This run uses the IHP SG13G2 PDK with a modified .lib file. The gates' delay, capacitance and power values were changed, so the results differ from those of the original IHP SG13G2. The other PDK files (.lef, .gds, wire RC) are unchanged.

**src/rtl/fifo_pkg.sv**
```systemverilog
// Shared types for the FIFO controller: occupancy state encoding.
package fifo_pkg;

  typedef enum logic [1:0] {
    EMPTY   = 2'd0,
    PARTIAL = 2'd1,
    FULL    = 2'd2
  } fifo_state_e;

endpackage

```
**src/rtl/fifo_ptr.sv**
```systemverilog
// Wrapping pointer: advances by one on inc, rolls over at 2**W.
module fifo_ptr #(
  parameter int W = 2
) (
  input  logic         clk,
  input  logic         reset,
  input  logic         inc,
  output logic [W-1:0] ptr
);

  // Natural binary wrap gives the modulo-depth behaviour for free.
  always_ff @(posedge clk) begin
    if (reset)    ptr <= '0;
    else if (inc) ptr <= ptr + 1'b1;
  end

endmodule

```
**src/rtl/fifo_ctrl.sv**
```systemverilog
// FIFO controller: pointers, occupancy, status and sticky error flags for an
// external register file. Define FIFO_CTRL_WATERMARK_EN to enable the
// occupancy high-watermark register behind max_count; otherwise it reads 0.
module fifo_ctrl
  import fifo_pkg::*;
#(
  parameter int ADDR_WIDTH      = 2,
  parameter int ALMOST_FULL_TH  = 3,
  parameter int ALMOST_EMPTY_TH = 1
) (
  input  logic                clk,
  input  logic                reset,
  input  logic                wr,
  input  logic                rd,
  input  logic                clr_err,
  output logic                wr_en,
  output logic [ADDR_WIDTH-1:0] wr_addr,
  output logic [ADDR_WIDTH-1:0] rd_addr,
  output logic                full,
  output logic                empty,
  output logic                almost_full,
  output logic                almost_empty,
  output logic [ADDR_WIDTH:0] count,
  output logic                overflow,
  output logic                underflow,
  output logic [ADDR_WIDTH:0] max_count
);

  localparam logic [ADDR_WIDTH:0] DEPTH = (ADDR_WIDTH+1)'(1) << ADDR_WIDTH;
  localparam logic [ADDR_WIDTH:0] ONE   = (ADDR_WIDTH+1)'(1);
  localparam logic [ADDR_WIDTH:0] AF_TH = (ADDR_WIDTH+1)'(ALMOST_FULL_TH);
  localparam logic [ADDR_WIDTH:0] AE_TH = (ADDR_WIDTH+1)'(ALMOST_EMPTY_TH);

  fifo_state_e         state_q, state_d;
  logic                push, pop;
  logic [ADDR_WIDTH:0] count_nxt;

  // A push into a full FIFO is legal only when a pop frees the slot the same
  // cycle. Reset masks both so the register file sees no write during reset.
  assign push  = wr & (~full | rd) & ~reset;
  assign pop   = rd & ~empty & ~reset;
  assign wr_en = push;

  fifo_ptr #(.W(ADDR_WIDTH)) u_wr_ptr (
    .clk   (clk),
    .reset (reset),
    .inc   (push),
    .ptr   (wr_addr)
  );

  fifo_ptr #(.W(ADDR_WIDTH)) u_rd_ptr (
    .clk   (clk),
    .reset (reset),
    .inc   (pop),
    .ptr   (rd_addr)
  );

  // State register.
  always_ff @(posedge clk) begin
    if (reset) state_q <= EMPTY;
    else       state_q <= state_d;
  end

  // Next-state: only net occupancy changes move the state; simultaneous
  // push/pop holds it (including FULL, where both are accepted).
  always_comb begin
    state_d = state_q;
    unique case (state_q)
      EMPTY:   if (push) state_d = PARTIAL;
      PARTIAL: begin
        if (push && !pop && count == DEPTH - ONE)  state_d = FULL;
        else if (pop && !push && count == ONE)     state_d = EMPTY;
      end
      FULL:    if (pop && !push) state_d = PARTIAL;
      default: state_d = EMPTY;
    endcase
  end

  // Status outputs decoded from the registered state.
  always_comb begin
    empty = (state_q == EMPTY);
    full  = (state_q == FULL);
  end

  // Occupancy next value; shared by the count register and the watermark.
  always_comb begin
    count_nxt = count;
    if (push && !pop)      count_nxt = count + ONE;
    else if (pop && !push) count_nxt = count - ONE;
  end

  // Occupancy register.
  always_ff @(posedge clk) begin
    if (reset) count <= '0;
    else       count <= count_nxt;
  end

  assign almost_full  = (count >= AF_TH);
  assign almost_empty = (count <= AE_TH);

  // Sticky error flags; a new error in the clearing cycle stays visible.
  always_ff @(posedge clk) begin
    if (reset) begin
      overflow  <= 1'b0;
      underflow <= 1'b0;
    end else begin
      if (wr && full && !rd) overflow <= 1'b1;
      else if (clr_err)      overflow <= 1'b0;
      if (rd && empty)       underflow <= 1'b1;
      else if (clr_err)      underflow <= 1'b0;
    end
  end

`ifdef FIFO_CTRL_WATERMARK_EN
  // High watermark tracks the post-update occupancy; clr_err restarts it.
  always_ff @(posedge clk) begin
    if (reset || clr_err)       max_count <= '0;
    else if (count_nxt > max_count) max_count <= count_nxt;
  end
`else
  assign max_count = '0;
`endif

endmodule
```
**config.mk**
```make
export PLATFORM = ihp-sg13g2
export DESIGN_NAME = fifo_ctrl
export DESIGN_NICKNAME = d
export VERILOG_FILES = /design/src/rtl/fifo_pkg.sv /design/src/rtl/fifo_ptr.sv /design/src/rtl/fifo_ctrl.sv
export SDC_FILE = /design/constraint.sdc
export NUM_CORES = 1
export LEC_CHECK = 0
export ABC_AREA = 1
export BUFFER_PORTS_ARGS = -buffer_cell sg13g2_buf_2
export CORE_AREA = 18 18 81 84
export DETAILED_ROUTE_END_ITERATION = 10
export DIE_AREA = 0 0 99 102
export LIB_FILES = /design/modified/sg13g2_stdcell_typ_1p20V_25C.lib
export PLACE_DENSITY = 0.55
export SYNTH_ARGS = -nofsm -noshare
export SYNTH_HDL_FRONTEND = slang
export SYNTH_SLANG_ARGS = --single-unit
export TNS_END_PERCENT = 1
```
**constraint.sdc**
```tcl
create_clock -name clk -period 0.8 [get_ports clk]
set_input_delay 0.12 -clock clk [delete_from_list [all_inputs] [get_ports clk]]
set_output_delay 0.12 -clock clk [all_outputs]
set_load 0.03 [all_outputs]
```
**ihp-sg13g2_excerpts/config.mk**
```make
# From ihp-sg13g2/config.mk (excerpt)
# A value set with ?= is a default, which the design's own settings replace.
export DONT_USE_CELLS += \
sg13g2_lgcp_1 \
sg13g2_sighold \
sg13g2_slgcp_1 \
sg13g2_dfrbp_2
export CORE_MARGIN ?= 17.5
export PLACE_DENSITY ?= 0.65
export MIN_ROUTING_LAYER    ?= Metal2
export MAX_ROUTING_LAYER    ?= Metal5
```
**ihp-sg13g2_excerpts/tech.lef**
```lef
# From ihp-sg13g2/lef/sg13g2_tech.lef (excerpt)
LAYER Metal1
  TYPE ROUTING ;
  DIRECTION HORIZONTAL ;
  PITCH 0.42 ;
  WIDTH 0.16 ;
END Metal1
LAYER Metal2
  TYPE ROUTING ;
  DIRECTION VERTICAL ;
  PITCH 0.48 ;
  WIDTH 0.20 ;
END Metal2
LAYER Metal3
  TYPE ROUTING ;
  DIRECTION HORIZONTAL ;
  PITCH 0.42 ;
  WIDTH 0.20 ;
END Metal3
LAYER Metal4
  TYPE ROUTING ;
  DIRECTION VERTICAL ;
  PITCH 0.48 ;
  WIDTH 0.20 ;
END Metal4
LAYER Metal5
  TYPE ROUTING ;
  DIRECTION HORIZONTAL ;
  PITCH 0.42 ;
  WIDTH 0.20 ;
END Metal5
# From ihp-sg13g2/lef/sg13g2_stdcell.lef (excerpt)
SITE CoreSite
  CLASS CORE ;
  SIZE 0.48 BY 3.78 ;
END CoreSite
```
**ihp-sg13g2_excerpts/setRC.tcl**
```tcl
# From ihp-sg13g2/setRC.tcl (excerpt)
# Resistance in kohm and capacitance in pF, per um of wire. Final timing uses extracted values instead.
set_layer_rc -layer Metal2 -resistance 2.53519E-03 -capacitance 1.69121E-04
set_layer_rc -layer Metal3 -resistance 1.54329E-03 -capacitance 1.82832E-04
set_layer_rc -layer Metal4 -resistance 6.31424E-04 -capacitance 1.66454E-04
set_layer_rc -layer Metal5 -resistance 6.84051E-04 -capacitance 8.57431E-05
set_wire_rc -signal -resistance 2.07259E-03 -capacitance 1.73072E-04
set_wire_rc -clock -resistance 2.48603E-03 -capacitance 1.44812E-04
```
**ihp-sg13g2_excerpts/modified/cells.lib**
```liberty
/* modified .lib (not the original values) */
/* Excerpt of the modified library that the flow read. It holds, for a selection of cell families,
   the type with the most total area after synthesis of run 1. It also covers part of the worst
   setup path after layout of run 1. Delay tables are given for some arcs of that path, cut to the
   rows and columns near its slews and loads. The other tables are samples, cut to their first index
   points. Everything else is left out. */
/* /design/modified/sg13g2_stdcell_typ_1p20V_25C.lib (modified) */
library (sg13g2_stdcell_typ_1p20V_25C) {
  delay_model : table_lookup;
  capacitive_load_unit (1,pf);
  leakage_power_unit : "1pW";
  time_unit : "1ns";
  voltage_unit : "1V";
  input_threshold_pct_fall : 50;
  input_threshold_pct_rise : 50;
  nom_voltage : 1.2;
  output_threshold_pct_fall : 50;
  output_threshold_pct_rise : 50;
  slew_lower_threshold_pct_fall : 20;
  slew_lower_threshold_pct_rise : 20;
  slew_upper_threshold_pct_fall : 80;
  slew_upper_threshold_pct_rise : 80;
  power_lut_template (POWER_7x7ds1) {
    variable_1 : input_transition_time;
    variable_2 : total_output_net_capacitance;
  }
  lu_table_template (TIMING_DELAY_7x7ds1) {
    variable_1 : input_net_transition;
    variable_2 : total_output_net_capacitance;
  }
  power_lut_template (passive_POWER_7x1ds1) {
    variable_1 : input_transition_time;
  }
  cell (sg13g2_a22oi_1) {
    area : 10.8486;
    cell_leakage_power : 218.018;
    pin (Y) {
      direction : "output";
      function : "!((A1*A2)+(B1*B2))";
      timing () {
        related_pin : "A1";
        timing_sense : negative_unate;
        timing_type : combinational;
        cell_rise (TIMING_DELAY_7x7ds1) {
          index_1 ("0.0186, 0.0966, 0.174");
          index_2 ("0.001, 0.0234, 0.039");
          values ( \
            "0.0497493, 0.170706, 0.253682", \
            "0.0754658, 0.201348, 0.284666", \
            "0.0907585, 0.226853, 0.310917" \
          );
        }
      }
    }
    pin (A1) {
      direction : "input";
      capacitance : 0.00273118;
    }
    pin (A2) {
      direction : "input";
      capacitance : 0.00272421;
    }
    pin (B1) {
      direction : "input";
      capacitance : 0.00267333;
    }
    pin (B2) {
      direction : "input";
      capacitance : 0.00265354;
    }
  }
  cell (sg13g2_buf_1) {
    area : 7.2576;
    cell_leakage_power : 225.047;
    pin (X) {
      direction : "output";
      function : "A";
      timing () {
        related_pin : "A";
        timing_sense : positive_unate;
        timing_type : combinational;
        cell_fall (TIMING_DELAY_7x7ds1) {
          index_1 ("0.0186, 0.0966, 0.174");
          index_2 ("0.001, 0.0234");
          values ( \
            "0.0400507, 0.0819972", \
            "0.0649658, 0.108023", \
            "0.08012, 0.124233" \
          );
        }
      }
    }
    pin (A) {
      direction : "input";
      capacitance : 0.00162964;
    }
  }
  cell (sg13g2_dfrbpq_1) {
    area : 48.9888;
    cell_leakage_power : 1240.55;
    pin (Q) {
      direction : "output";
      function : "IQ";
    }
    pin (CLK) {
      direction : "input";
      capacitance : 0.00279738;
      internal_power () {
        rise_power (passive_POWER_7x1ds1) {
          index_1 ("0.0186, 0.0966");
          values ( \
            "0.00651761, 0.00628969" \
          );
        }
      }
    }
    pin (D) {
      direction : "input";
      capacitance : 0.00143382;
    }
    pin (RESET_B) {
      direction : "input";
      capacitance : 0.00513753;
    }
    ff (IQ,IQN) {
      clear : "RESET_B'";
      clocked_on : "CLK";
      next_state : "D";
    }
  }
  cell (sg13g2_dfrbpq_2) {
    area : 50.8032;
    pin (Q) {
      direction : "output";
      function : "IQ";
      timing () {
        related_pin : "CLK";
        timing_sense : non_unate;
        timing_type : rising_edge;
        cell_fall (TIMING_DELAY_7x7ds1) {
          index_1 ("0.0186, 0.0966");
          index_2 ("0.001, 0.0468");
          values ( \
            "0.133437, 0.183335", \
            "0.163498, 0.213339" \
          );
        }
      }
    }
    pin (CLK) {
      direction : "input";
      capacitance : 0.00280685;
    }
    pin (D) {
      direction : "input";
      capacitance : 0.00143751;
    }
    pin (RESET_B) {
      direction : "input";
      capacitance : 0.00518203;
    }
    ff (IQ,IQN) {
      clear : "RESET_B'";
      clocked_on : "CLK";
      next_state : "D";
    }
  }
  cell (sg13g2_inv_1) {
    area : 5.4432;
    cell_leakage_power : 122.226;
    pin (Y) {
      direction : "output";
      function : "!(A)";
      internal_power () {
        related_pin : "A";
        rise_power (POWER_7x7ds1) {
          index_1 ("0.0186, 0.0966, 0.174");
          index_2 ("0.001, 0.0234");
          values ( \
            "0.00142727, 0.00183538", \
            "0.00142684, 0.0016082", \
            "0.00159932, 0.00155584" \
          );
        }
      }
    }
    pin (A) {
      direction : "input";
      capacitance : 0.00203589;
    }
  }
  cell (sg13g2_inv_2) {
    area : 7.2576;
    pin (Y) {
      direction : "output";
      function : "!(A)";
      timing () {
        related_pin : "A";
        timing_sense : negative_unate;
        timing_type : combinational;
        cell_rise (TIMING_DELAY_7x7ds1) {
          index_1 ("0.0186, 0.0966");
          index_2 ("0.001, 0.0468");
          values ( \
            "0.0252133, 0.118866", \
            "0.0474655, 0.17867" \
          );
        }
      }
    }
    pin (A) {
      direction : "input";
      capacitance : 0.00402916;
    }
  }
  cell (sg13g2_nand2_1) {
    area : 7.2576;
    cell_leakage_power : 205.551;
    pin (Y) {
      direction : "output";
      function : "!(A*B)";
    }
    pin (A) {
      direction : "input";
      capacitance : 0.00303023;
    }
    pin (B) {
      direction : "input";
      capacitance : 0.00312703;
    }
  }
  cell (sg13g2_nand2_2) {
    area : 10.8864;
    pin (Y) {
      direction : "output";
      function : "!(A*B)";
      timing () {
        related_pin : "A";
        timing_sense : negative_unate;
        timing_type : combinational;
        cell_rise (TIMING_DELAY_7x7ds1) {
          index_1 ("0.0186, 0.0966");
          index_2 ("0.001, 0.0468, 0.078");
          values ( \
            "0.0245338, 0.104032, 0.156079", \
            "0.0467663, 0.155222, 0.209076" \
          );
        }
      }
    }
    pin (A) {
      direction : "input";
      capacitance : 0.0058712;
    }
    pin (B) {
      direction : "input";
      capacitance : 0.00599879;
    }
  }
  cell (sg13g2_nor2_1) {
    area : 7.2576;
    cell_leakage_power : 129.361;
    pin (Y) {
      direction : "output";
      function : "!(A+B)";
      internal_power () {
        related_pin : "B";
        rise_power (POWER_7x7ds1) {
          index_1 ("0.0186, 0.0966, 0.174");
          index_2 ("0.001, 0.0234, 0.039");
          values ( \
            "0.00154586, 0.001835, 0.00183673", \
            "0.00148813, 0.00165971, 0.00168429", \
            "0.00159477, 0.0016444, 0.00165758" \
          );
        }
      }
    }
    pin (A) {
      direction : "input";
      capacitance : 0.00212848;
    }
    pin (B) {
      direction : "input";
      capacitance : 0.00204334;
    }
  }
  cell (sg13g2_nor3_2) {
    area : 16.3296;
    pin (Y) {
      direction : "output";
      function : "!(A+B+C)";
      timing () {
        related_pin : "A";
        timing_sense : negative_unate;
        timing_type : combinational;
        cell_rise (TIMING_DELAY_7x7ds1) {
          index_1 ("0.0186, 0.0966");
          index_2 ("0.001, 0.0468");
          values ( \
            "0.0663294, 0.260787", \
            "0.0901459, 0.286777" \
          );
        }
      }
    }
    pin (A) {
      direction : "input";
      capacitance : 0.00403178;
    }
    pin (B) {
      direction : "input";
      capacitance : 0.00402626;
    }
    pin (C) {
      direction : "input";
      capacitance : 0.00390029;
    }
  }
  cell (sg13g2_o21ai_1) {
    area : 9.072;
    cell_leakage_power : 322.932;
    pin (Y) {
      direction : "output";
      function : "!((A1+A2)*B1)";
      timing () {
        related_pin : "A2";
        timing_sense : negative_unate;
        timing_type : combinational;
        cell_rise (TIMING_DELAY_7x7ds1) {
          index_1 ("0.0186, 0.0966, 0.174");
          index_2 ("0.001, 0.0234");
          values ( \
            "0.0456174, 0.168764", \
            "0.06856, 0.196554", \
            "0.0846628, 0.2237" \
          );
        }
      }
    }
    pin (A1) {
      direction : "input";
      capacitance : 0.00357384;
    }
    pin (A2) {
      direction : "input";
      capacitance : 0.00354104;
    }
    pin (B1) {
      direction : "input";
      capacitance : 0.00340221;
    }
  }
  cell (sg13g2_tiehi) {
    area : 7.2576;
    cell_leakage_power : 138.197;
    pin (L_HI) {
      direction : "output";
      function : "1";
    }
  }
  cell (sg13g2_xor2_1) {
    area : 14.5152;
    cell_leakage_power : 395.508;
    pin (X) {
      direction : "output";
      function : "(A^B)";
      timing () {
        related_pin : "A";
        timing_sense : non_unate;
        timing_type : combinational;
        cell_rise (TIMING_DELAY_7x7ds1) {
          index_1 ("0.0186, 0.0966, 0.174");
          index_2 ("0.001, 0.0234");
          values ( \
            "0.0552026, 0.179227", \
            "0.0820992, 0.210341", \
            "0.098559, 0.236532" \
          );
        }
      }
    }
    pin (A) {
      direction : "input";
      capacitance : 0.00614744;
    }
    pin (B) {
      direction : "input";
      capacitance : 0.0054951;
    }
  }
}
```
# results with the modified .lib
Word-level counts from Yosys, hierarchy flattened
Index checks and enable logic that the tools add are counted.

cells by class
  add/sub/neg operators = 4
  multipliers = 0
  div/mod/pow operators = 0
  $lt $le $gt $ge = 2
  equality and inequality tests = 7
  shift operators = 0
  mux-type cells = 10
  bitwise logic cells = 8
  reductions and logical operators = 15

operators with widths
  operator             number
  $mux 2               4
  $logic_and 1x1->1    7
  $mux 3               2
  $pmux 2 s3           1
  $reduce_bool 2->1    3
  $add 2x1->2 const B  2
  $and 1x1->1          4
  $ne 2x1->1 const B   2
  $add 3x1->3 const B  1
  $eq 3x1->1 const B   1
  $eq 3x2->1 const B   1
  $ge 3x2->1 const B   1
  $le 3x1->1 const B   1
  $logic_not 1->1      3
  $mux 1               3
  $ne 3x3->1 const B   1
  $not 1->1            3
  $reduce_and 3->1     1
  $sub 3x1->3 const B  1
  $eq 2x1->1 const B   1
  $eq 2x2->1 const B   1
  $logic_not 2->1      1
  $or 1x1->1           1

word-level totals
  flip-flop bits (word level) = 11
  latch bits = 0
  memory bits (writable) = 0
  memory bits (read-only) = 0
  output and inout bits = 17
  logic and storage cells = 52
  memories = 0

Longest topological paths before layout
Gate-level depths: netlist of run 1.

  depth after elaboration = 11
  gate-level depth with buffers = 11
  mapped depth without buffers = 11

Modules after synthesis
Synthesis of run 1 repeated with hierarchy kept, for this count alone.

unflattened totals
  cell total of the unflattened synthesis = 90
  area total of the unflattened synthesis = 1295.4 µm²

by module, submodules not included
  module     instances  cells each  area each (µm²)  seq. area each (µm²)
  fifo_ctrl  1          72          925.3            342.9
  fifo_ptr   2          9           185.1            98.0

Worst setup path before layout of run 1
No wires, ideal clock.

  path kind = flip-flop to flip-flop
  start point = register state_q[1]
  end point = register u_wr_ptr.ptr[1]
  setup time = 102 ps
  arrival time = 854 ps
  setup slack = -157 ps
  stages on the path, launching flop included = 10
  path buffers = 0
  period minus slack after synthesis = 957 ps
  path through = dfrbpq_1 -> inv_2 -> nor3_2 -> nor2_2 -> inv_2 -> nor2_1 -> nand2_1 -> inv_1 -> nor2_1 -> nor3_1

on the way
  cells in the longest elaborated chain, start to end = 5

RTL lines
  item                      line             source
  start, declared           fifo_ctrl.sv:34  fifo_state_e state_q, state_d;
  start signal, assigned    fifo_ctrl.sv:61  else state_q <= state_d;
  $eq 2x2->1                fifo_ctrl.sv:82  full = (state_q == FULL);
  $not 1->1                 fifo_ctrl.sv:40  assign push = wr & (~full | rd) & ~reset;
  $or 1x1->1                fifo_ctrl.sv:40
  $and 1x1->1 (2 in a row)  fifo_ctrl.sv:40
  named net wr_en           fifo_ctrl.sv:16  output logic wr_en,
  end signal, assigned      fifo_ptr.sv:14   else if (inc) ptr <= ptr + 1'b1;
  end, declared             fifo_ptr.sv:8    output logic [W-1:0] ptr

The timed path passes the listed nets, and every way through them passes these cells.
A chain may end at the register's enable or synchronous reset.

Worst setup path after layout of run 1
  start point = register state_q[0]
  end point = register state_q[0]

on the way
  cells in the longest elaborated chain, start to end = 10

RTL lines
  item                        line                              source
  $eq 2x2->1                  fifo_ctrl.sv:68, fifo_ctrl.sv:82
  $not 1->1                   fifo_ctrl.sv:40
  $or 1x1->1                  fifo_ctrl.sv:40
  $and 1x1->1 (2 in a row)    fifo_ctrl.sv:40
  $logic_not 1->1             fifo_ctrl.sv:72, fifo_ctrl.sv:74
  $logic_and 1x1->1           fifo_ctrl.sv:72, fifo_ctrl.sv:74
  $logic_and 1x1->1           fifo_ctrl.sv:72                   else if (pop && !push && count == ONE) state_d = EMPTY;
  $ne 3x3->1 (no line)        --
  $reduce_and 3->1 (no line)  --

Several ways; a longest one is shown, not always the timed one.

The excerpt's cells in the synthesized netlist of run 1
cells by type
  cell type         number  area of all instances (µm²)
  dfrbpq_1          11      538.9
  nor2_1            15      108.9
  inv_1             12      65.3
  nor3_2            3       49.0
  nand2_1           6       43.5
  buf_1             4       29.0
  o21ai_1           3       27.2
  a22oi_1           2       21.7
  inv_2             2       14.5
  xor2_1            1       14.5
  tiehi             1       7.3
  other types (11)  28      297.6
  total             88      1217.4

Slew, load and delay along the final worst setup path of run 1
Extracted parasitics: loads include the wires, and delays are computed at the effective capacitance, not at the whole load.

launch
  path kind = flip-flop to flip-flop
  clock arrival at the launching flip-flop = 0.1191 ns

arc by arc
  cell type  arc       transitions   input wire delay (ns)  input slew (ns)  fanout  output load (pF)  arc delay (ns)  output arrival (ns)
  dfrbpq_2   CLK to Q  rise to fall  0.0000                 0.0474           3       0.0141            0.1588          0.2779
  buf_1      A to X    fall to fall  0.0003                 0.0278           1       0.0046            0.0497          0.3279
  nor3_2     A to Y    fall to rise  0.0000                 0.0184           2       0.0069            0.0914          0.4194
  nor2_2     B to Y    rise to fall  0.0000                 0.0750           3       0.0157            0.0583          0.4777
  inv_2      A to Y    fall to rise  0.0002                 0.0406           2       0.0119            0.0562          0.5341
  nand2_2    A to Y    rise to fall  0.0001                 0.0481           2       0.0122            0.0745          0.6087
  nand2_2    A to Y    fall to rise  0.0001                 0.0612           2       0.0057            0.0464          0.6552
  nor2b_2    B_N to Y  rise to rise  0.0000                 0.0370           1       0.0049            0.0940          0.7492
  nor2b_2    A to Y    rise to fall  0.0000                 0.0425           2       0.0113            0.0383          0.7875
  o21ai_1    A2 to Y   fall to rise  0.0001                 0.0338           1       0.0059            0.0771          0.8647
  nor2_2     A to Y    rise to fall  0.0001                 0.0725           1       0.0021            0.0407          0.9055

at the end point
  arrival time = 0.9055 ns
  data required time = 0.8336 ns
  setup slack = -0.0719 ns

# results with the modified .lib
==> results.sh, run 1 <==
export IMPL_path_class="reg2reg"
export IMPL_metal2_usage=0.0954
export IMPL_rsz0062_at_grt="yes"
export IMPL_peakVddDrop_mv=5.76
export IMPL_grt_max_degree=7
export IMPL_clock_sink_count=11
export IMPL_timing_final_crit_share=1.09
export IMPL_die_x_um=99
export IMPL_nets=153
export IMPL_ctsHoldBuffers=0
export IMPL_cp_required_ns=0.83
export IMPL_core_mm2=0.00401
export IMPL_power_per_cell_area_mw_per_mm2=557
export IMPL_antenna_found_initial=0
export IMPL_fin_util=0.442
export IMPL_detail_route_antenna_nets=0
export IMPL_port_buffers=18
export IMPL_routed_wl_mm=2.50
export IMPL_drc_errors=0
export IMPL_synth_area_mm2=0.00122
export IMPL_slew_violations=0
export IMPL_synth_warnings=1
export IMPL_ios=22
export IMPL_synth_area_per_cell_um2=13.8
export IMPL_fp_dieH_um=102
export IMPL_drtIter0Drc=34
export IMPL_crit_end="state_q[0]$_SDFFE_PP0P_"
export IMPL_drt_pass1_iterations=2
export IMPL_seq_area_frac_synth=0.443
export IMPL_synth_area_leader_cell="dfrbpq_1"
export IMPL_fin_skew_ns=0.00310
export IMPL_synth_area_top_cells="dfrbpq_1 (44%), nor2_1 (8.9%), inv_1 (5.4%), nor2b_1 (4.5%), nor3_1 (4.5%)"
export IMPL_clk_pin_slew_ns=0.05
export IMPL_setup_violations=7
export IMPL_startpoint_type="register"
export IMPL_worst_pin_slew_ns=0.135
export IMPL_fin_area_mm2=0.00177
export IMPL_synth_top_area_frac=0.443
export IMPL_netlist_instances=88
export IMPL_clock_fmax_mhz=1150
export IMPL_reg2reg_slack_ns=-0.07
export IMPL_vias=677
export IMPL_use_metal3=0.0583
export IMPL_place_congestion=0.461
export IMPL_maxCapViolCount=0
export IMPL_ys_ff_latch=11
export IMPL_initial_utilization=0.304
export IMPL_grt_pass1_wl_mm=4.23
export IMPL_worstPathArrival_ns=0.91
export IMPL_tap_cells=0
export IMPL_numCtsBuffers=3
export IMPL_finalHoldViolCount=0
export IMPL_tritoncts="done"
export IMPL_worstRegToRegCells=10
export IMPL_r2r_end="state_q[0]$_SDFFE_PP0P_"
export IMPL_fin_setup_tns_ns=-0.386
export IMPL_rr_startpoint="state_q[0]$_SDFFE_PP0P_"
export IMPL_period_minus_slack_ns=0.872
export IMPL_max_slew_margin=0.946
export IMPL_place_area_mm2=0.00162
export IMPL_die_area_mm2=0.0101
export IMPL_violations="setup timing"
export IMPL_place_hpwl_mm=2.05
export IMPL_power_leakage_nw=337
export IMPL_synthToLayoutAreaGrowth_pct=45.5
export IMPL_cts_path_max_buffers=2
export IMPL_antenna_cells=0
export IMPL_cp_startpoint="state_q[0]$_SDFFE_PP0P_"
export IMPL_use_metal4=0
export IMPL_clock_latency_ns=0.12
export IMPL_yosys_cell_types_count=22
export IMPL_layout_drive_gt1_share=0.381
export IMPL_htree_levels=1
export IMPL_endpoint_kind="register"
export IMPL_layout_setup_ws_ns=-0.0719
export IMPL_grt_pass1_vias=743
export IMPL_grt_busiest_layer="Metal2"
export IMPL_cp_max_fo=3
export IMPL_outcome="finished with violations"
export IMPL_routedWlPerCell_um=17.0
export IMPL_rows=17
export IMPL_grt_overflow=0
export IMPL_hp_class="in2reg"
export IMPL_grtUsageTotal=0.0375
export IMPL_vias_per_cell=4.61
export IMPL_cts_root_buffer="buf_2"
export IMPL_drv_fanout=0
-- synthesized netlist by cell type --
cell / n
a21o_1: 1
a21oi_1: 2
a221oi_1: 1
a22oi_1: 2
buf_1: 4
dfrbpq_1: 11
inv_1: 12
inv_2: 2
nand2_1: 6
nand3_1: 1
nand4_1: 1
nor2_1: 15
nor2_2: 4
nor2b_1: 6
nor2b_2: 4
nor3_1: 6
nor3_2: 3
nor4_2: 1
o21ai_1: 3
tiehi: 1
tielo: 1
xor2_1: 1
-- stage by stage --
stage / power [mW] / setup slack, ns / hold slack [ns] / instances
after global routing: 1.06 / -0.153 / 0.139 / 147
after global placement: 0.738 / -0.0519 / 0.242 / 138
after CTS: 0.984 / -0.0602 / 0.140 / 143
after detailed placement: 0.742 / -0.102 / 0.244 / 138
final: 0.986 / -0.0719 / 0.148 / 147
after floorplan: 0.646 / -0.137 / 0.221 / 100
-- metal layers --
metal,up-vias,routed length [um]
Metal3,6,1060
Metal5,-,0
Metal1,388,-
Metal4,0,33
Metal2,283,1410
-- worst max-delay path: stages, from the launching register on --
cell and delay (ns):
dfrbpq_2 0.16, buf_1 0.05, nor3_2 0.09, nor2_2 0.06, inv_2 0.06, nand2_2 0.07
nand2_2 0.05, nor2b_2 0.09, nor2b_2 0.04, o21ai_1 0.08, nor2_2 0.04
-- what timing repair did --
| action | 4_1_cts | 5_1_grt |
|---|---|---|
| endpoints found under the setup margin | 8 | 10 |
| gates resized for setup | 9 | 12 |
| setup buffers | 1 | 4 |
| pin swaps | 4 | 6 |
-- final cells by class --
| cell class | count | area, um2 |
|---|---|---|
| Tie cell | 14 | 102 |
| Clock buffer | 4 | 41.7 |
| Timing Repair Buffer | 47 | 394 |
| Inverter | 14 | 85.3 |
| Fill cell | 265 | 2240 |
| Sequential cell | 11 | 543 |
| Multi-Input combinational cell | 57 | 606 |
-- logic make-up (layout without fill, tap and decap cells) --
| kind of cell | after synthesis | count (layout) | share of synthesized area |
|---|---|---|---|
| AO/OA/AOI/OAI | 9 | 9 | 0.0774 |
| AND/OR/NAND/NOR | 47 | 47 | 0.367 |
| other | 2 | 14 | 0.0119 |
| flip-flops | 11 | 11 | 0.443 |
| buffers and inverters | 18 | 65 | 0.0894 |
| XOR/XNOR | 1 | 1 | 0.0119 |
-- sequential cells by signal, indices dropped and copies added, names as in the netlist --
name,flops
underflow,1
count,3
overflow,1
u_rd_ptr.ptr,2
u_wr_ptr.ptr,2
state_q,2
-- cell usage in the layout (no fill, tap or decap), types with 2 or more instances in the layout --
master	count
buf_1	26
buf_2	23
tiehi	11
nor2_1	10
inv_1	9
nor2_2	9
dfrbpq_1	9
inv_2	5
nor3_2	5
nor2b_2	5
nor2b_1	5
nand2_2	4
nor3_1	4
o21ai_1	3
tielo	3
a22oi_1	2
nand2_1	2
a21oi_1	2
dfrbpq_2	2
-- how the worst min path moves through the flow --
| stage | start | to | slack, ns | cells past startpoint |
|---|---|---|---|---|
| after floorplan | wr | overflow$_SDFFE_PP0P_ | 0.22 | 2 |
| after global placement | u_wr_ptr.ptr[1]$_SDFFE_PP0P_ | u_wr_ptr.ptr[1]$_SDFFE_PP0P_ | 0.24 | 2 |
| after detailed placement | u_rd_ptr.ptr[1]$_SDFFE_PP0P_ | u_rd_ptr.ptr[1]$_SDFFE_PP0P_ | 0.24 | 2 |
| after CTS | wr | overflow$_SDFFE_PP0P_ | 0.14 | 3 |
| after global routing | wr | overflow$_SDFFE_PP0P_ | 0.14 | 3 |
| final | wr | overflow$_SDFFE_PP0P_ | 0.15 | 3 |
-- power by group --
part           internal [mW]  switching, mW  total (mW)
combinational          0.107          0.169       0.276
sequential             0.467         0.0155       0.483
clock                  0.111          0.115       0.227
total                  0.686          0.300       0.986
Note: power is estimated with default switching activity, not from simulation.
==> run 2, diff against run 1 <==
- CORE_AREA: 18 18 81 84 -> 20 20 83 86
- DIE_AREA: 0 0 99 102 -> 0 0 103 106
- PLACE_DENSITY: 0.55 -> unset
- PLACE_DENSITY_LB_ADDON: unset -> 0.12
# results with the modified .lib
==> run 2 against run 1 <==
  * The run still ends with setup timing unresolved
  * Cell area fell by 3.1%
  * Clock power rose by 5%
  * Total power fell by 0.20%
  * Utilization rose by 1.3 points
  * Worst setup slack improved by 0.0020 ns
  * Largest power group unchanged
  * Die area rose by 8.1%
  * Global-route usage fell by 0.29 points
  * Critical path type is now reg2out
  * Sequential share of layout area rose by 0.97 points
  * Routed wire length fell by 0.48%
==> results.sh, run 2 (synthesis results as in run 1) <==
export IMPL_cp_required_ns=0.68
export IMPL_place_congestion=0.536
export IMPL_rows=16
export IMPL_timing_final_crit_share=1.09
export IMPL_vias=634
export IMPL_place_hpwl_mm=2.12
export IMPL_routedWlPerCell_um=17.3
export IMPL_fp_dieH_um=106
export IMPL_clk_pin_slew_ns=0.05
export IMPL_drv_fanout=0
export IMPL_initial_utilization=0.323
export IMPL_r2r_end="state_q[0]$_SDFFE_PP0P_"
export IMPL_grtUsageTotal=0.0347
export IMPL_startpoint_type="register"
export IMPL_maxCapViolCount=0
export IMPL_power_per_cell_area_mw_per_mm2=573
export IMPL_cp_max_fo=3
export IMPL_fin_cells=144
export IMPL_p_switching_mw=0.304
export IMPL_pre_cts_ws_ns=-0.100
export IMPL_cts_path_max_buffers=2
export IMPL_die_area_mm2=0.0109
export IMPL_peakVddDrop_mv=2.23
export IMPL_port_buffers=18
export IMPL_power_share_combinational=0.269
export IMPL_layout_drive_gt1_share=0.340
export IMPL_final_common_cell="buf_1"
export IMPL_ctsHoldBuffers=0
export IMPL_power_mw=0.984
export IMPL_worstRegToRegCells=10
export IMPL_setup_violations=7
export IMPL_power_frac_seq=0.489
export IMPL_routed_wl_mm=2.49
export IMPL_period_minus_slack_ns=0.870
export IMPL_htree_levels=1
export IMPL_placedCellCount=140
export IMPL_fin_skew_ns=0.000175
export IMPL_hp_class="in2reg"
export IMPL_clock_fmax_mhz=1150
export IMPL_tritoncts="done"
export IMPL_hold_ws_ns=0.129
export IMPL_path_class="reg2out"
export IMPL_worst_pin_slew_ns=0.160
export IMPL_cts_root_buffer="buf_2"
export IMPL_detail_route_antenna_nets=0
export IMPL_power_leakage_nw=302
export IMPL_regMostFlops="count"
export IMPL_ios=22
export IMPL_cts_post_setup_buffers_inserted=0
export IMPL_p_int_mw=0.679
export IMPL_nets=150
export IMPL_cp_startpoint="state_q[0]$_SDFFE_PP0P_"
export IMPL_vias_per_cell=4.40
export IMPL_tap_cells=0
export IMPL_antenna_cells=0
export IMPL_drt_pass1_iterations=4
export IMPL_violations="setup timing"
export IMPL_drc_errors=0
export IMPL_clock_sink_count=11
export IMPL_layout_setup_ws_ns=-0.0699
export IMPL_antenna_found_initial=0
export IMPL_grt_pass1_vias=725
export IMPL_endpoint_kind="primary output"
export IMPL_grt_pass1_wl_mm=4.05
export IMPL_finalHoldViolCount=0
export IMPL_numCtsBuffers=3
export IMPL_worstPathArrival_ns=0.75
export IMPL_core_mm2=0.00377
export IMPL_synthToLayoutAreaGrowth_pct=41.0
export IMPL_largest_register_ff_count=3
export IMPL_outcome="finished with violations"
export IMPL_die_x_um=103
export IMPL_slew_violations=0
export IMPL_layout_common_cells="buf_1 (24), buf_2 (22), nor2_1 (13), tiehi (11)"
export IMPL_drtIter0Drc=37
export IMPL_clkPwrFrac=0.242
export IMPL_grt_overflow=0
export IMPL_max_slew_margin=0.936
export IMPL_crit_end="wr_en"
export IMPL_reg2reg_slack_ns=-0.06
export IMPL_grt_max_degree=8
export IMPL_fin_util=0.455
export IMPL_swShare=0.309
export IMPL_rr_startpoint="state_q[1]$_SDFFE_PP0P_"
export IMPL_rsz0062_at_grt="yes"
export IMPL_clock_latency_ns=0.12
[run 2: layout make-up]
| class | instances | area, um2 |
|---|---|---|
| inverters | 14 | 88.9 |
| repair buffers | 44 | 361 |
| tie cells | 14 | 102 |
| multi-input cells | 57 | 581 |
| flip-flops and latches | 11 | 543 |
| clock buffers | 4 | 41.7 |
| fillers | 264 | 2060 |
[run 2: through the flow]
step | cell area [um2] | TNS, ns
after floorplan | 1310 | -0.407
after global placement | 1630 | -0.195
after detailed placement | 1630 | -0.324
after CTS | 1700 | -0.240
after global routing | 1720 | -0.759
final | 1720 | -0.226
[run 2: repair_timing]
item,in CTS,in global routing
gates resized for setup,8,5
pin swaps,2,1
setup endpoints to repair,8,9
[run 2: metal layers]
layer,wire (um),GRT usage,vias up
Metal3,1200,0.0609,2
Metal4,13,0,0
Metal2,1280,0.0805,252
Metal1,-,-,380
Metal5,0,0,-
[run 2: how the worst min path moves through the flow]
stage | from | end | slack [ns] | cells after the start
2_1_floorplan | wr | overflow$_SDFFE_PP0P_ | 0.22 | 2
3_3_place_gp | u_wr_ptr.ptr[1]$_SDFFE_PP0P_ | u_wr_ptr.ptr[1]$_SDFFE_PP0P_ | 0.24 | 2
3_5_place_dp | u_wr_ptr.ptr[1]$_SDFFE_PP0P_ | u_wr_ptr.ptr[1]$_SDFFE_PP0P_ | 0.24 | 2
4_1_cts | reset | state_q[1]$_SDFFE_PP0P_ | 0.12 | 2
5_1_grt | reset | count[2]$_SDFFE_PP0P_ | 0.12 | 2
6_report | reset | state_q[1]$_SDFFE_PP0P_ | 0.13 | 2
[run 2: critical path: stages (launching register included)]
cell,delay (ns)
dfrbpq_2,0.16
buf_2,0.06
nor3_2,0.03
nor2_2,0.07
inv_2,0.06
buf_1,0.06
nor2_2,0.06
buf_1,0.06
buf_4,0.07
[run 2: power groups by stage]
stage               clock network, mW  registers [mW]  logic (mW)
floorplan                           0           0.518       0.128
global placement                    0           0.485       0.260
detailed placement                  0           0.487       0.260
CTS                             0.249           0.480       0.266
global route                    0.275           0.483       0.295
finish                          0.238           0.481       0.265
==> run 3, diff against run 2 <==
- SYNTH_HIERARCHICAL: unset -> 1
# results with the modified .lib
==> run 3 against run 2 <==
  * The run still ends with setup timing unresolved
  * Cell area increased by 0.74%
  * Maximum frequency grew 6.9%
  * Hold slack improved by 0.058 ns
  * Global-route usage fell by 0.20 points
  * Worst setup slack improved by 0.056 ns
  * Register-to-register slack improved by 0.05 ns
  * First-iteration DRC count down 32%
  * Synthesized area grew 6.4%
  * Non-clock buffer count decreased by 5
  * Die area is the same
  * Largest power group unchanged
  * Highest routed layer is now Metal3
==> results.sh, run 3 <==
export IMPL_nets=145
export IMPL_htree_levels=1
export IMPL_outcome="finished with violations"
export IMPL_wl_metal3_mm=1.11
export IMPL_port_buffers=18
export IMPL_yosys_cell_types_count=24
export IMPL_routedWlPerCell_um=17.1
export IMPL_endpoint_kind="register"
export IMPL_vias=621
export IMPL_drtIter0Drc=25
export IMPL_fin_cells=139
export IMPL_hp_class="in2reg"
export IMPL_min_delay_start="reset"
export IMPL_synth_area_mm2=0.00130
export IMPL_layout_setup_ws_ns=-0.0138
export IMPL_fin_area_mm2=0.00173
export IMPL_clock_latency_ns=0.12
export IMPL_ctsHoldBuffers=0
export IMPL_core_mm2=0.00377
export IMPL_rsz0062_at_grt="yes"
export IMPL_cts_root_buffer="buf_2"
export IMPL_grt_overflow=0
export IMPL_pre_cts_ws_ns=-0.0493
export IMPL_synth_warnings=5
export IMPL_tap_cells=0
export IMPL_netlist_top_cells_count="nor2_1 (13), dfrbpq_1 (11), inv_1 (9), nor2b_1 (7), nor2_2 (6)"
export IMPL_grtUsageTotal=0.0327
export IMPL_netlist_instances=90
export IMPL_setup_violations=1
export IMPL_violations="setup timing"
export IMPL_synthToLayoutAreaGrowth_pct=33.5
export IMPL_clock_fmax_mhz=1230
export IMPL_worstPathArrival_ns=0.85
export IMPL_power_per_cell_area_mw_per_mm2=549
export IMPL_drt_pass1_iterations=4
export IMPL_place_hpwl_mm=2.04
export IMPL_detail_route_antenna_nets=0
export IMPL_synth_area_per_cell_um2=14.4
export IMPL_fp_dieH_um=106
export IMPL_grt_pass1_wl_mm=3.84
export IMPL_synth_area_top_cells="dfrbpq_1 (42%), nor2_1 (7.3%), nor2_2 (5.0%), nor3_2 (5.0%), nor2b_1 (4.9%)"
export IMPL_die_area_mm2=0.0109
export IMPL_final_common_cell="buf_2"
export IMPL_ios=22
export IMPL_antenna_found_initial=0
export IMPL_cp_required_ns=0.84
export IMPL_cp_startpoint="state_q[1]$_SDFFE_PP0P_"
export IMPL_grt_pass1_vias=677
export IMPL_rr_startpoint="state_q[1]$_SDFFE_PP0P_"
export IMPL_ys_ff_latch=11
export IMPL_cp_max_fo=2
export IMPL_seq_area_frac_synth=0.416
export IMPL_timing_final_crit_share=1.02
export IMPL_maxCapViolCount=0
export IMPL_startpoint_type="register"
export IMPL_power_leakage_nw=297
export IMPL_place_area_mm2=0.00165
export IMPL_placedCellCount=134
export IMPL_drv_fanout=0
export IMPL_yosysMostFrequentCell="nor2_1"
export IMPL_routedLengthmetal2_mm=1.26
export IMPL_largest_register_ff_count=3
export IMPL_synth_area_leader_cell="dfrbpq_1"
export IMPL_path_class="reg2reg"
export IMPL_place_congestion=0.509
export IMPL_slew_violations=0
export IMPL_initial_utilization=0.343
export IMPL_cts_path_max_buffers=2
export IMPL_grt_max_degree=7
export IMPL_clk_pin_slew_ns=0.05
export IMPL_peakVddDrop_mv=6.99
export IMPL_dr_wl_metal4_um=0
export IMPL_layout_common_cells="buf_2 (24), buf_1 (17), nor2_1 (11), tiehi (11), dfrbpq_1 (9)"
export IMPL_yosys_most_used_dff="dfrbpq_1"
export IMPL_tritoncts="done"
export IMPL_rows=16
export IMPL_clock_sink_count=11
export IMPL_finalHoldViolCount=0
export IMPL_synth_top_area_frac=0.416
export IMPL_routed_wl_mm=2.37
export IMPL_die_x_um=103
export IMPL_numCtsBuffers=3
export IMPL_worst_pin_slew_ns=0.156
export IMPL_drc_errors=0
export IMPL_antenna_cells=0
export IMPL_fin_skew_ns=0.000605
export IMPL_regMostFlops="count"
export IMPL_period_minus_slack_ns=0.814
export IMPL_vias_per_cell=4.47
export IMPL_layout_drive_gt1_share=0.432
export IMPL_max_slew_margin=0.938
[run 3: worst max-delay path, stage by stage, from the launching register on]
cell and delay [ns]:
dfrbpq_2 0.17, nor2_2 0.04, nor2b_2 0.06, nand2_2 0.07, nor2_2 0.06, buf_2 0.06, nand3_1 0.07, nor2b_2 0.10
o21ai_1 0.07, nor2_2 0.04
[run 3: path summary, 6_finish.rpt]
check | endpoint | slack (ns) | cells after the start
min | state_q[0]$_SDFFE_PP0P_ | 0.19 | 4
max reg2reg | state_q[0]$_SDFFE_PP0P_ | -0.01 | 9
min reg2reg | u_rd_ptr/ptr[1]$_SDFFE_PP0P_ | 0.24 | 2
max | state_q[0]$_SDFFE_PP0P_ | -0.01 | 9
[run 3: what timing repair did]
| item | 4_1_cts | 5_1_grt |
|---|---|---|
| endpoints found under the setup margin | 4 | 7 |
| pin swaps | 2 | 1 |
| cloned | 0 | 0 |
| gates resized for setup | 4 | 7 |
| setup buffers | 1 | 0 |
[run 3: per-stage QoR]
stage,hold WS [ns],total power [mW],setup TNS [ns],utilization
4_1_cts,0.184,0.965,-0.100,0.453
3_3_place_gp,0.230,0.722,-0.0703,0.437
6_report,0.187,0.949,-0.0138,0.458
5_1_grt,0.191,1.02,-0.323,0.458
2_1_floorplan,0.165,0.642,-0.327,-
3_5_place_dp,0.234,0.724,-0.0857,0.437
[run 3: final cells by class]
cell class	count	area, um2
Fill cell	275	2040
Multi-Input combinational cell	58	631
Sequential cell	11	543
Timing Repair Buffer	39	328
Tie cell	14	102
Inverter	13	83.5
Clock buffer	4	41.7
[run 3: cell families after synthesis]
| group | after synthesis | share of synthesized area |
|---|---|---|
| AND/OR/NAND/NOR | 48 | 0.373 |
| XOR/XNOR | 2 | 0.0224 |
| other | 4 | 0.0224 |
| buffers and inverters | 17 | 0.0910 |
| AO/OA/AOI/OAI | 8 | 0.0756 |
| flip-flops | 11 | 0.416 |
[run 3: power by group]
group / switching (mW) / internal (mW)
sequential: 0.0159 / 0.465
clock: 0.117 / 0.111
combinational: 0.150 / 0.0891
[run 3: layer usage]
| metal | vias to the layer above | part of all wire | GRT usage |
|---|---|---|---|
| Metal4 | 0 | 0 | 0 |
| Metal3 | 0 | 0.47 | 0.0550 |
| Metal5 | - | 0 | 0 |
| Metal2 | 253 | 0.53 | 0.0791 |
| Metal1 | 368 | - | - |
